<file path="src/rtl/latch_chain_seq_pkg.sv">
// Shared definitions for the latch-chain sequencer: FSM encodings, pattern modes, PRBS7 constants.
// Latency: n/a (declarations and one pure helper function only).
// Backpressure: n/a.
package latch_chain_seq_pkg;

  // Sequencer FSM encoding, kept as plain constants for compatibility with older tools
  typedef logic [2:0] state_t;
  localparam state_t ST_IDLE = 3'd0;
  localparam state_t ST_P1   = 3'd1;
  localparam state_t ST_G1   = 3'd2;
  localparam state_t ST_P2   = 3'd3;
  localparam state_t ST_G2   = 3'd4;
  localparam state_t ST_FIN  = 3'd5;

  // Test pattern select, as presented on the mode pins
  typedef enum logic [1:0] {
    MODE_ZERO = 2'b00,
    MODE_ONE  = 2'b01,
    MODE_ALT  = 2'b10,
    MODE_PRBS = 2'b11
  } mode_e;

  // PRBS7, x^7 + x^6 + 1: output is the MSB, feedback is MSB xor the bit below it
  localparam logic [6:0] PRBS_SEED   = 7'h7F;
  localparam int         PRBS_TAP_HI = 6;
  localparam int         PRBS_TAP_LO = 5;

  function automatic logic [6:0] prbs7_next(input logic [6:0] s);
    return {s[5:0], s[PRBS_TAP_HI] ^ s[PRBS_TAP_LO]};
  endfunction

endpackage

</file>
<file path="src/rtl/latch_chain_patgen.sv">
// Test pattern generator: registered bit = pattern index 0 after clear, next index after each advance.
// Latency: pat_bit reflects clear/advance one cycle later (registered output).
// Backpressure: none; advance is a single-cycle strobe. PRBS7 built only with LATCH_CHAIN_SEQ_PRBS_EN.
module latch_chain_patgen
  import latch_chain_seq_pkg::*;
(
  input  logic       clk,
  input  logic       rst_n,
  input  logic [1:0] mode,
  input  logic       clear,
  input  logic       advance,
  output logic       pat_bit
);

  logic alt_q;
  logic alt_nxt;
  logic bit_nxt;
`ifdef LATCH_CHAIN_SEQ_PRBS_EN
  logic [6:0] lfsr_q;
  logic [6:0] lfsr_nxt;
`endif

  // Next index state (clear reloads index 0) and the pattern bit it selects
  always_comb begin
    alt_nxt = alt_q;
`ifdef LATCH_CHAIN_SEQ_PRBS_EN
    lfsr_nxt = lfsr_q;
`endif
    if (clear) begin
      alt_nxt = 1'b1;
`ifdef LATCH_CHAIN_SEQ_PRBS_EN
      lfsr_nxt = PRBS_SEED;
`endif
    end else if (advance) begin
      alt_nxt = ~alt_q;
`ifdef LATCH_CHAIN_SEQ_PRBS_EN
      lfsr_nxt = prbs7_next(lfsr_q);
`endif
    end
    case (mode)
      MODE_ZERO: bit_nxt = 1'b0;
      MODE_ONE:  bit_nxt = 1'b1;
`ifdef LATCH_CHAIN_SEQ_PRBS_EN
      MODE_PRBS: bit_nxt = lfsr_nxt[PRBS_TAP_HI];
`endif
      // Alternating; also covers mode 11 when PRBS is not built
      default:   bit_nxt = alt_nxt;
    endcase
  end

  // Hold generator state between strobes so the bit stays flat for a whole step
  always_ff @(posedge clk or negedge rst_n) begin
    if (!rst_n) begin
      alt_q   <= 1'b0;
      pat_bit <= 1'b0;
`ifdef LATCH_CHAIN_SEQ_PRBS_EN
      lfsr_q  <= PRBS_SEED;
`endif
    end else if (clear || advance) begin
      alt_q   <= alt_nxt;
      pat_bit <= bit_nxt;
`ifdef LATCH_CHAIN_SEQ_PRBS_EN
      lfsr_q  <= lfsr_nxt;
`endif
    end
  end

endmodule

</file>
<file path="src/rtl/latch_chain_seq.sv">
// Two-phase sequencer and self-test for a latch shift chain; optional PRBS7 mode via LATCH_CHAIN_SEQ_PRBS_EN.
// Latency: P1 one cycle after start; done at 1+(SR_LEN-1)(2+2*GAP) cycles after start.
// Backpressure: none; start is ignored while busy (no queueing), all outputs registered.
module latch_chain_seq
  import latch_chain_seq_pkg::*;
#(
  parameter int SR_LEN = 128,
  parameter int GAP    = 1,
  parameter int ERR_W  = 8
) (
  input  logic             clk,
  input  logic             rst_n,
  input  logic             start,
  input  logic [1:0]       mode,
  input  logic             sr_out,
  output logic             ph1,
  output logic             ph2,
  output logic             sr_in,
  output logic             busy,
  output logic             done,
  output logic             pass,
  output logic [ERR_W-1:0] err_cnt
);

  localparam int DEPTH = SR_LEN / 2;
  localparam int KW    = $clog2(SR_LEN);
  localparam int GW    = (GAP > 1) ? $clog2(GAP) : 1;

  localparam logic [KW-1:0]    K_LAST   = KW'(SR_LEN - 2);
  localparam logic [KW-1:0]    K_CHK    = KW'(DEPTH - 1);
  localparam logic [GW-1:0]    GAP_LAST = GW'(GAP - 1);
  localparam logic [ERR_W-1:0] ERR_MAX  = '1;

  state_t           state_q;
  state_t           state_nxt;
  logic [KW-1:0]    k_q;
  logic [GW-1:0]    gap_q;
  logic [1:0]       mode_q;
  logic [1:0]       mode_eff;
  logic             accept;
  logic             gap_done;
  logic             last_step;
  logic             step_end;
  logic             sample_en;
  logic             mismatch;
  logic             exp_bit;
  logic [ERR_W-1:0] err_nxt;

  assign accept    = (state_q == ST_IDLE) && start;
  assign gap_done  = (gap_q == GAP_LAST);
  assign last_step = (k_q == K_LAST);
  assign step_end  = (state_q == ST_G2) && gap_done;
  // Chain output is only meaningful once the first driven bit has crossed all DEPTH stages
  assign sample_en = step_end && (k_q >= K_CHK);
  assign mismatch  = sample_en && (sr_out != exp_bit);
  // Generators are cleared on the accept edge, so they must see the mode pins directly then
  assign mode_eff  = (state_q == ST_IDLE) ? mode : mode_q;

  // Sequencer next state: P1, gap, P2, gap per step; FIN after the last step
  always_comb begin
    state_nxt = state_q;
    case (state_q)
      ST_IDLE: if (start) state_nxt = ST_P1;
      ST_P1:   state_nxt = ST_G1;
      ST_G1:   if (gap_done) state_nxt = ST_P2;
      ST_P2:   state_nxt = ST_G2;
      ST_G2:   if (gap_done) state_nxt = last_step ? ST_FIN : ST_P1;
      ST_FIN:  state_nxt = ST_IDLE;
      default: state_nxt = ST_IDLE;
    endcase
  end

  // Error count for this run, saturating; cleared when a run is accepted
  always_comb begin
    err_nxt = err_cnt;
    if (accept) begin
      err_nxt = '0;
    end else if (mismatch && (err_cnt != ERR_MAX)) begin
      err_nxt = err_cnt + ERR_W'(1);
    end
  end

  // FSM state, step index and latched mode
  always_ff @(posedge clk or negedge rst_n) begin
    if (!rst_n) begin
      state_q <= ST_IDLE;
      k_q     <= '0;
      mode_q  <= 2'b00;
    end else begin
      state_q <= state_nxt;
      if (accept) begin
        k_q    <= '0;
        mode_q <= mode;
      end else if (step_end && !last_step) begin
        k_q <= k_q + KW'(1);
      end
    end
  end

  // Dead-time counter, running only inside G1/G2
  always_ff @(posedge clk or negedge rst_n) begin
    if (!rst_n) begin
      gap_q <= '0;
    end else if (((state_q == ST_G1) || (state_q == ST_G2)) && !gap_done) begin
      gap_q <= gap_q + GW'(1);
    end else begin
      gap_q <= '0;
    end
  end

  // Outputs registered from the next state so phases never glitch and nothing is combinational from pins
  always_ff @(posedge clk or negedge rst_n) begin
    if (!rst_n) begin
      ph1     <= 1'b0;
      ph2     <= 1'b0;
      busy    <= 1'b0;
      done    <= 1'b0;
      pass    <= 1'b0;
      err_cnt <= '0;
    end else begin
      ph1     <= (state_nxt == ST_P1);
      ph2     <= (state_nxt == ST_P2);
      busy    <= (state_nxt == ST_P1) || (state_nxt == ST_G1) ||
                 (state_nxt == ST_P2) || (state_nxt == ST_G2);
      done    <= (state_nxt == ST_FIN);
      err_cnt <= err_nxt;
      // The final compare lands on the FIN-entry edge, so judge on the updated count
      if (accept) begin
        pass <= 1'b0;
      end else if (state_nxt == ST_FIN) begin
        pass <= (err_nxt == '0);
      end
    end
  end

  // Drive generator: index 0 on accept, next bit as each new step's P1 is entered
  latch_chain_patgen u_drv (
    .clk     (clk),
    .rst_n   (rst_n),
    .mode    (mode_eff),
    .clear   (accept),
    .advance (step_end && !last_step),
    .pat_bit (sr_in)
  );

  // Expected generator: same pattern, stepping once per compare
  latch_chain_patgen u_exp (
    .clk     (clk),
    .rst_n   (rst_n),
    .mode    (mode_eff),
    .clear   (accept),
    .advance (sample_en),
    .pat_bit (exp_bit)
  );

endmodule

</file>
<file path="config.mk">
export PLATFORM = ihp-sg13g2
export DESIGN_NAME = latch_chain_seq
export DESIGN_NICKNAME = d
export VERILOG_FILES = /design/src/rtl/latch_chain_seq_pkg.sv /design/src/rtl/latch_chain_patgen.sv /design/src/rtl/latch_chain_seq.sv
export SDC_FILE = /design/constraint.sdc
export NUM_CORES = 1
export LEC_CHECK = 0
export ABC_AREA = 0
export BUFFER_PORTS_ARGS = -buffer_cell sg13g2_buf_2
export CORE_MARGIN = 18
export CORE_UTILIZATION = 29
export DETAILED_ROUTE_END_ITERATION = 10
export PLACE_DENSITY = 0.53
export SLEW_MARGIN = 20
export SYNTH_ARGS = -nofsm -noshare
export SYNTH_HDL_FRONTEND = slang
export SYNTH_SLANG_ARGS = --single-unit
export TNS_END_PERCENT = 10
</file>
<file path="constraint.sdc">
create_clock -name clk -period 3.1 [get_ports clk]
set_input_delay 0.155 -clock clk [delete_from_list [all_inputs] [get_ports clk]]
set_output_delay 0.155 -clock clk [all_outputs]
set_load 0.02 [all_outputs]
</file>
==> impl_metrics.tcl, run 1 <==
set metrics [dict create \
    worst_hold_slack_ns 0.0964 \
    core_area_sq_um 9030 \
    syn_to_final_growth_pct 11.4 \
    placementRows 25 \
    dieArea_sq_um 17400 \
    cp_max_fo 8 \
    cts_resized 0 \
    cp.arrival_ns 1.57 \
    routed_wirelength_mm 4.50 \
    syn_area_sq_um 2660 \
    peakVddDrop_mv 3.12 \
    grt_busiest_layer "Metal2" \
    status "completed" \
    path_cells "nor3_1 -> and2_1 -> buf_1 -> nor2_1 -> mux2_1 -> nor3_1 -> a21o_1" \
    fin_crit_ns 1.47 \
    fillers 608 \
    crit_type "reg -> reg" \
    avgRoutedWirePerCell_um 24.7 \
    syn_area_per_cell_sq_um 17.9 \
    place_congestion 0.480 \
    leakagePower_nw 388 \
    clk_path_buf_depth 2 \
    reg2reg_depth 7 \
    antenna_found_initial 0 \
    r2r_setup_slack_ns 1.63 \
    synth_common_cells "dfrbpq_1 (29), nor2_1 (21), o21ai_1 (12)" \
    num_antenna_cells 0 \
    power_density_nw_per_um2 361 \
    seqCellArea_sq_um 1420 \
    cts_made_buffers 9 \
    grtUsagemetal3_pct 6.91 \
    startpoint_type "flop" \
    fin_tns_setup_ns 0 \
    yosys-top-cells-area "dfrbpq_1 (53%), nor2_1 (5.7%), mux2_1 (5.5%), xnor2_1 (4.9%), o21ai_1 (4.1%)" \
    fanout_violations 0 \
    cts_setup_buffers 0 \
    dp.cells 170 \
    max_freq_ghz 0.683 \
    cp_data_required_time_ns 3.21 \
    root_buffer "buf_4" \
    clk_pin_slew_ns 0.04 \
    pin_count 20 \
    r2r_start "state_q[2]$_DFF_PN0_" \
    slew_headroom_pct 88.0 \
    die_x_um 132 \
    drcViolationCount 0 \
    clkSinkCount 29 \
    synth-seq-cells 29 \
    synth_cell_types 29 \
    drtAntennaViolNets 0 \
    skew_ns 0.00486 \
    grt_pass1_vias 1157 \
    io_buffers 19 \
    multi_input_area_sq_um 1120 \
    cpMostUsedCell "nor3_1" \
    drive_above_1_share_pct 17.6 \
    cts_tree "built" \
    dr.pass1.iters 4 \
    grt_usage_pct 3.99 \
    avgViaCountPerCell 5.93 \
    synthFlopType "dfrbpq_1" \
    yosysTopAreaCell "dfrbpq_1" \
    min_period_over_period_pct 47.3 \
    finalNetCount 187 \
    yosysMostFrequentCell "dfrbpq_1" \
    synth_warnings 1 \
    die_h_um 132 \
    hold_path.class "in -> async" \
    h-tree-depth 3 \
    synth_top_area_share_pct 53.4 \
    n_tap_cell 0 \
    crit_path_max_incr_delay_ns 0.28 \
    rsz0062_at_grt "no" \
    clk_latency_ns 0.22 \
    cap_violations 0 \
    hpwlAfterDp_mm 3.45 \
    grt_pass1_wl_mm 7.39 \
    slew_violations 0 \
    use_metal2_pct 9.31 \
    setup_viol 0 \
    start_util_pct 29.5 \
    slowest_stage "nor3_1" \
    finalHoldViolations 0 \
    drt_iter0_drc 51 \
    grtUsagemetal4_pct 0 \
    syn_inst 149 \
    postSynthNetCount 155 \
    fin_cells 182 \
    startpoint "state_q[2]$_DFF_PN0_" \
    postCtsHoldBufs 0 \
    cp-end-kind "flop" \
    tightestPinTransition_ns 0.302 \
    grt_overflow 0 \
    seq_area_frac_synth_pct 53.4 \
    grt_max_degree 9 \
    vias 1080 \
]
[sequential cells by signal, indices dropped and copies added, names as in the netlist, 2 cells and up]
register	cells
err_cnt	8
mode_q	2
k_q	7
state_q	3
[layout make-up]
cell class | count | share of cell area [%]
timing repair buffer | 26 | 7.53
sequential | 29 | 47.9
clock buffer | 9 | 4.41
multi-input combinational | 107 | 37.9
inverter | 8 | 1.65
clock inverter | 3 | 0.551
[through the flow]
stage	cell area (sq um)	utilization, %	power [mW]	setup WS [ns]
4_1_cts	2960	32.8	1.08	1.61
3_3_place_gp	2820	31.2	0.877	1.66
5_1_grt	2960	32.8	1.13	1.46
6_report	2960	32.8	1.07	1.63
2_1_floorplan	2660	-	0.826	1.79
3_5_place_dp	2820	31.2	0.878	1.63
[where the power goes]
| part | internal [mW] | switching (mW) |
|---|---|---|
| combinational | 0.0989 | 0.111 |
| clock | 0.109 | 0.0900 |
| sequential | 0.617 | 0.0431 |
[worst paths after layout]
path / endpoint
min in group clk: mode_q[0]$_DFFE_PN0P_
setup / recovery: pass$_DFFE_PN0P_
hold reg to reg: k_q[3]$_DFFE_PN0P_
max in group asynchronous: err_cnt[0]$_DFF_PN0_
hold / removal: u_drv.pat_bit$_DFFE_PN0P_
setup reg to reg: pass$_DFFE_PN0P_
[layout by cell type, fill, tap and decap left out]
| cell | n |
|---|---|
| a22oi_1 | 2 |
| xnor2_1 | 9 |
| nor4_1 | 2 |
| and3_1 | 2 |
| and2_1 | 3 |
| or2_1 | 1 |
| mux2_1 | 8 |
| buf_4 | 9 |
| nand2b_1 | 2 |
| or2_2 | 1 |
| mux2_2 | 1 |
| or3_1 | 2 |
| nand4_1 | 4 |
| nor3_1 | 7 |
| nand3b_1 | 3 |
| buf_2 | 19 |
| inv_4 | 1 |
| buf_1 | 7 |
| a21oi_1 | 3 |
| nand2_1 | 11 |
| dfrbpq_1 | 29 |
| inv_1 | 10 |
| nor2b_1 | 1 |
| nor2_1 | 21 |
| nor3_2 | 1 |
| a21o_1 | 2 |
| nand3_1 | 5 |
| o21ai_1 | 12 |
| xor2_1 | 4 |
[layer usage]
metal	wire [um]	up-vias
Metal1	-	593
Metal2	2240	481
Metal3	2230	6
Metal4	29	0
Metal5	0	-
[worst max-delay path: cells and delay by family (launching register included)]
family / cells / cell delay [ns]
compound gates: 1 / 0.12
buf+inv: 1 / 0.17
flops: 1 / 0.24
mux: 1 / 0.16
simple gates: 4 / 0.66
[kinds of logic after synthesis]
logic type | count (synthesis) | synth area share, %
buffers and inverters | 13 | 4.37
AOI/OAI and AO/OA | 19 | 6.89
xor gates and xnor gates | 13 | 7.09
muxes | 9 | 6.21
and+or+nand+nor | 66 | 22.0
DFF | 29 | 53.4
No activity file was read; power rests on OpenSTA's default activity.
==> inputs of run 2 (changes only) <==
==> constraint.sdc (replaced) <==
create_clock -name clk -period 1.38 [get_ports clk]
set_input_delay 0.069 -clock clk [delete_from_list [all_inputs] [get_ports clk]]
set_output_delay 0.069 -clock clk [all_outputs]
set_load 0.02 [all_outputs]
==> run 2 against run 1 <==
  * Final cell count up 8.8%
  * Via count grew 6.5%
  * Worst setup slack worse by 1.6 ns
  * Critical endpoint unchanged
  * Die area stayed put
  * Sequential power grew 120%
  * Combinational power increased to 2.6 times the previous value
  * Clock power up 130%
  * Sequential share of layout area is 2.3 points lower
==> impl_metrics.tcl, run 2 (synthesis gave the netlist of run 1 again) <==
set metrics [dict create \
    status "completed" \
    layout_commonest_cell "dfrbpq_1" \
    pin_count 20 \
    p_int_mw 1.88 \
    drive_above_1_share_pct 18.2 \
    placementRows 25 \
    peakVddDrop_mv 3.96 \
    use_metal2_pct 9.69 \
    fin_crit_ns 1.30 \
    vias 1150 \
    grtUsagemetal3_pct 6.71 \
    crit_type "reg -> reg" \
    cp_data_required_time_ns 1.49 \
    cts_tree "built" \
    min_period_over_period_pct 94.4 \
    slew_headroom_pct 91.0 \
    cts_made_buffers 9 \
    grt_busiest_layer "Metal2" \
    regMostFlops "err_cnt" \
    wl_metal3_mm 2.23 \
    grtUsagemetal4_pct 0 \
    swShare_pct 23.6 \
    die_x_um 132 \
    crit_end "pass$_DFFE_PN0P_" \
    combPwrFrac_pct 22.0 \
    cp_max_fo 6 \
    root_buffer "buf_4" \
    dr.pass1.iters 4 \
    grt_pass1_wl_mm 7.40 \
    grt_pass1_vias 1203 \
    grt_usage_pct 4.01 \
    clk_pin_slew_ns 0.04 \
    reg2reg_depth 6 \
    fin_cells 198 \
    hpwlAfterDp_mm 3.57 \
    final_cell_mix "dfrbpq_1 (29), buf_1 (23), nor2_1 (20), buf_2 (19), o21ai_1 (12)" \
    avgViaCountPerCell 5.81 \
    r2r_setup_slack_ns 0.08 \
    drt_iter0_drc 26 \
    die_h_um 132 \
    n_tap_cell 0 \
    grt_max_degree 9 \
    drtAntennaViolNets 0 \
    slew_violations 0 \
    leakagePower_nw 379 \
    largest_register_ffs 8 \
    cap_violations 0 \
    avgRoutedWirePerCell_um 24.0 \
    num_antenna_cells 0 \
    place_congestion 0.481 \
    r2r_end "pass$_DFFE_PN0P_" \
    antenna_found_initial 0 \
    cp.arrival_ns 1.41 \
    p_switching_mw 0.581 \
    metal2Wirelength_mm 2.42 \
    grt_overflow 0 \
    syn_to_final_growth_pct 16.9 \
    p_total_mw 2.46 \
    clk_path_buf_depth 2 \
    setup_viol 0 \
    h-tree-depth 3 \
    reg_top3 "err_cnt x8, k_q x7, state_q x3" \
    routed_wirelength_mm 4.75 \
    r2r_start "err_cnt[2]$_DFF_PN0_" \
    io_buffers 19 \
    finalHoldViolations 0 \
    fin_tns_setup_ns 0 \
    dieArea_sq_um 17400 \
    fanout_violations 0 \
    drcViolationCount 0 \
    start_util_pct 29.5 \
    startpoint "err_cnt[2]$_DFF_PN0_" \
    cp-end-kind "flop" \
    dr_wl_metal4_um 98 \
    clkSinkCount 29 \
    tightestPinTransition_ns 0.225 \
    dp.cells 185 \
    skew_ns 0.00701 \
    startpoint_type "flop" \
    max_freq_ghz 0.768 \
    core_area_sq_um 9030 \
    power_density_nw_per_um2 791 \
    power.share.clock_pct 18.4 \
    hold_path.class "in -> reg" \
    clk_latency_ns 0.22 \
    finalNetCount 203 \
    sequentialPowerShare_pct 59.6 \
]
==> run 2: layout make-up <==
| type | instances | area, sq um |
|---|---|---|
| inverter | 8 | 49.0 |
| multi-input combinational | 107 | 1150 |
| clock inverter | 3 | 16.3 |
| clock buffer | 9 | 131 |
| timing repair buffer | 42 | 339 |
| sequential | 29 | 1420 |
| fill | 603 | 5920 |
==> run 2: power by group through the flow <==
| stage | Clock [mW] | Sequential [mW] | Combinational, mW |
|---|---|---|---|
| 6_report | 0.453 | 1.47 | 0.540 |
| 5_1_grt | 0.507 | 1.48 | 0.604 |
| 4_1_cts | 0.469 | 1.47 | 0.546 |
| 3_5_place_dp | 0 | 1.48 | 0.539 |
| 3_3_place_gp | 0 | 1.47 | 0.541 |
| 2_1_floorplan | 0 | 1.50 | 0.358 |
==> run 2: worst max-delay path, stage by stage (launching register included) <==
cell	delay (ns)
dfrbpq_1	0.24
nand4_1	0.18
nor2_1	0.19
or3_1	0.20
mux2_1	0.18
a22oi_1	0.08
a21o_1	0.12
==> run 2: timing repair <==
action / CTS / global route
hold endpoints to repair: 0 / 0
hold buffers: 0 / 0
setup endpoints to repair: 0 / 1
resized for setup: 0 / 4
setup buffers: 0 / 1
==> run 2: per-stage QoR <==
stage | setup slack, ns | utilization (%) | hold WS [ns] | area [sq um]
6_report | 0.0771 | 34.5 | 0.0536 | 3110
2_1_floorplan | 0.0744 | - | 0.166 | 2660
5_1_grt | -0.0440 | 34.5 | 0.0351 | 3110
4_1_cts | 0.0597 | 34.0 | 0.0450 | 3070
3_5_place_dp | 0.0713 | 32.4 | 0.276 | 2920
3_3_place_gp | 0.0947 | 32.4 | 0.273 | 2920
==> run 2: worst min-delay path by stage <==
stage                 start               endpoint  slack [ns]  depth (start not counted)
finish              mode[0]  mode_q[0]$_DFFE_PN0P_        0.05                          2
global route        mode[0]  mode_q[0]$_DFFE_PN0P_        0.04                          2
CTS                 mode[1]  mode_q[1]$_DFFE_PN0P_        0.05                          2
detailed placement  mode[1]  mode_q[1]$_DFFE_PN0P_        0.28                          2
global placement    mode[1]  mode_q[1]$_DFFE_PN0P_        0.27                          2
floorplan             rst_n         busy$_DFF_PN0_        0.17                          0
==> run 2: layer usage <==
metal	share of wire, %	vias up
Metal1	-	626
Metal5	0	-
Metal2	51	506
Metal4	2.1	0
Metal3	47	18
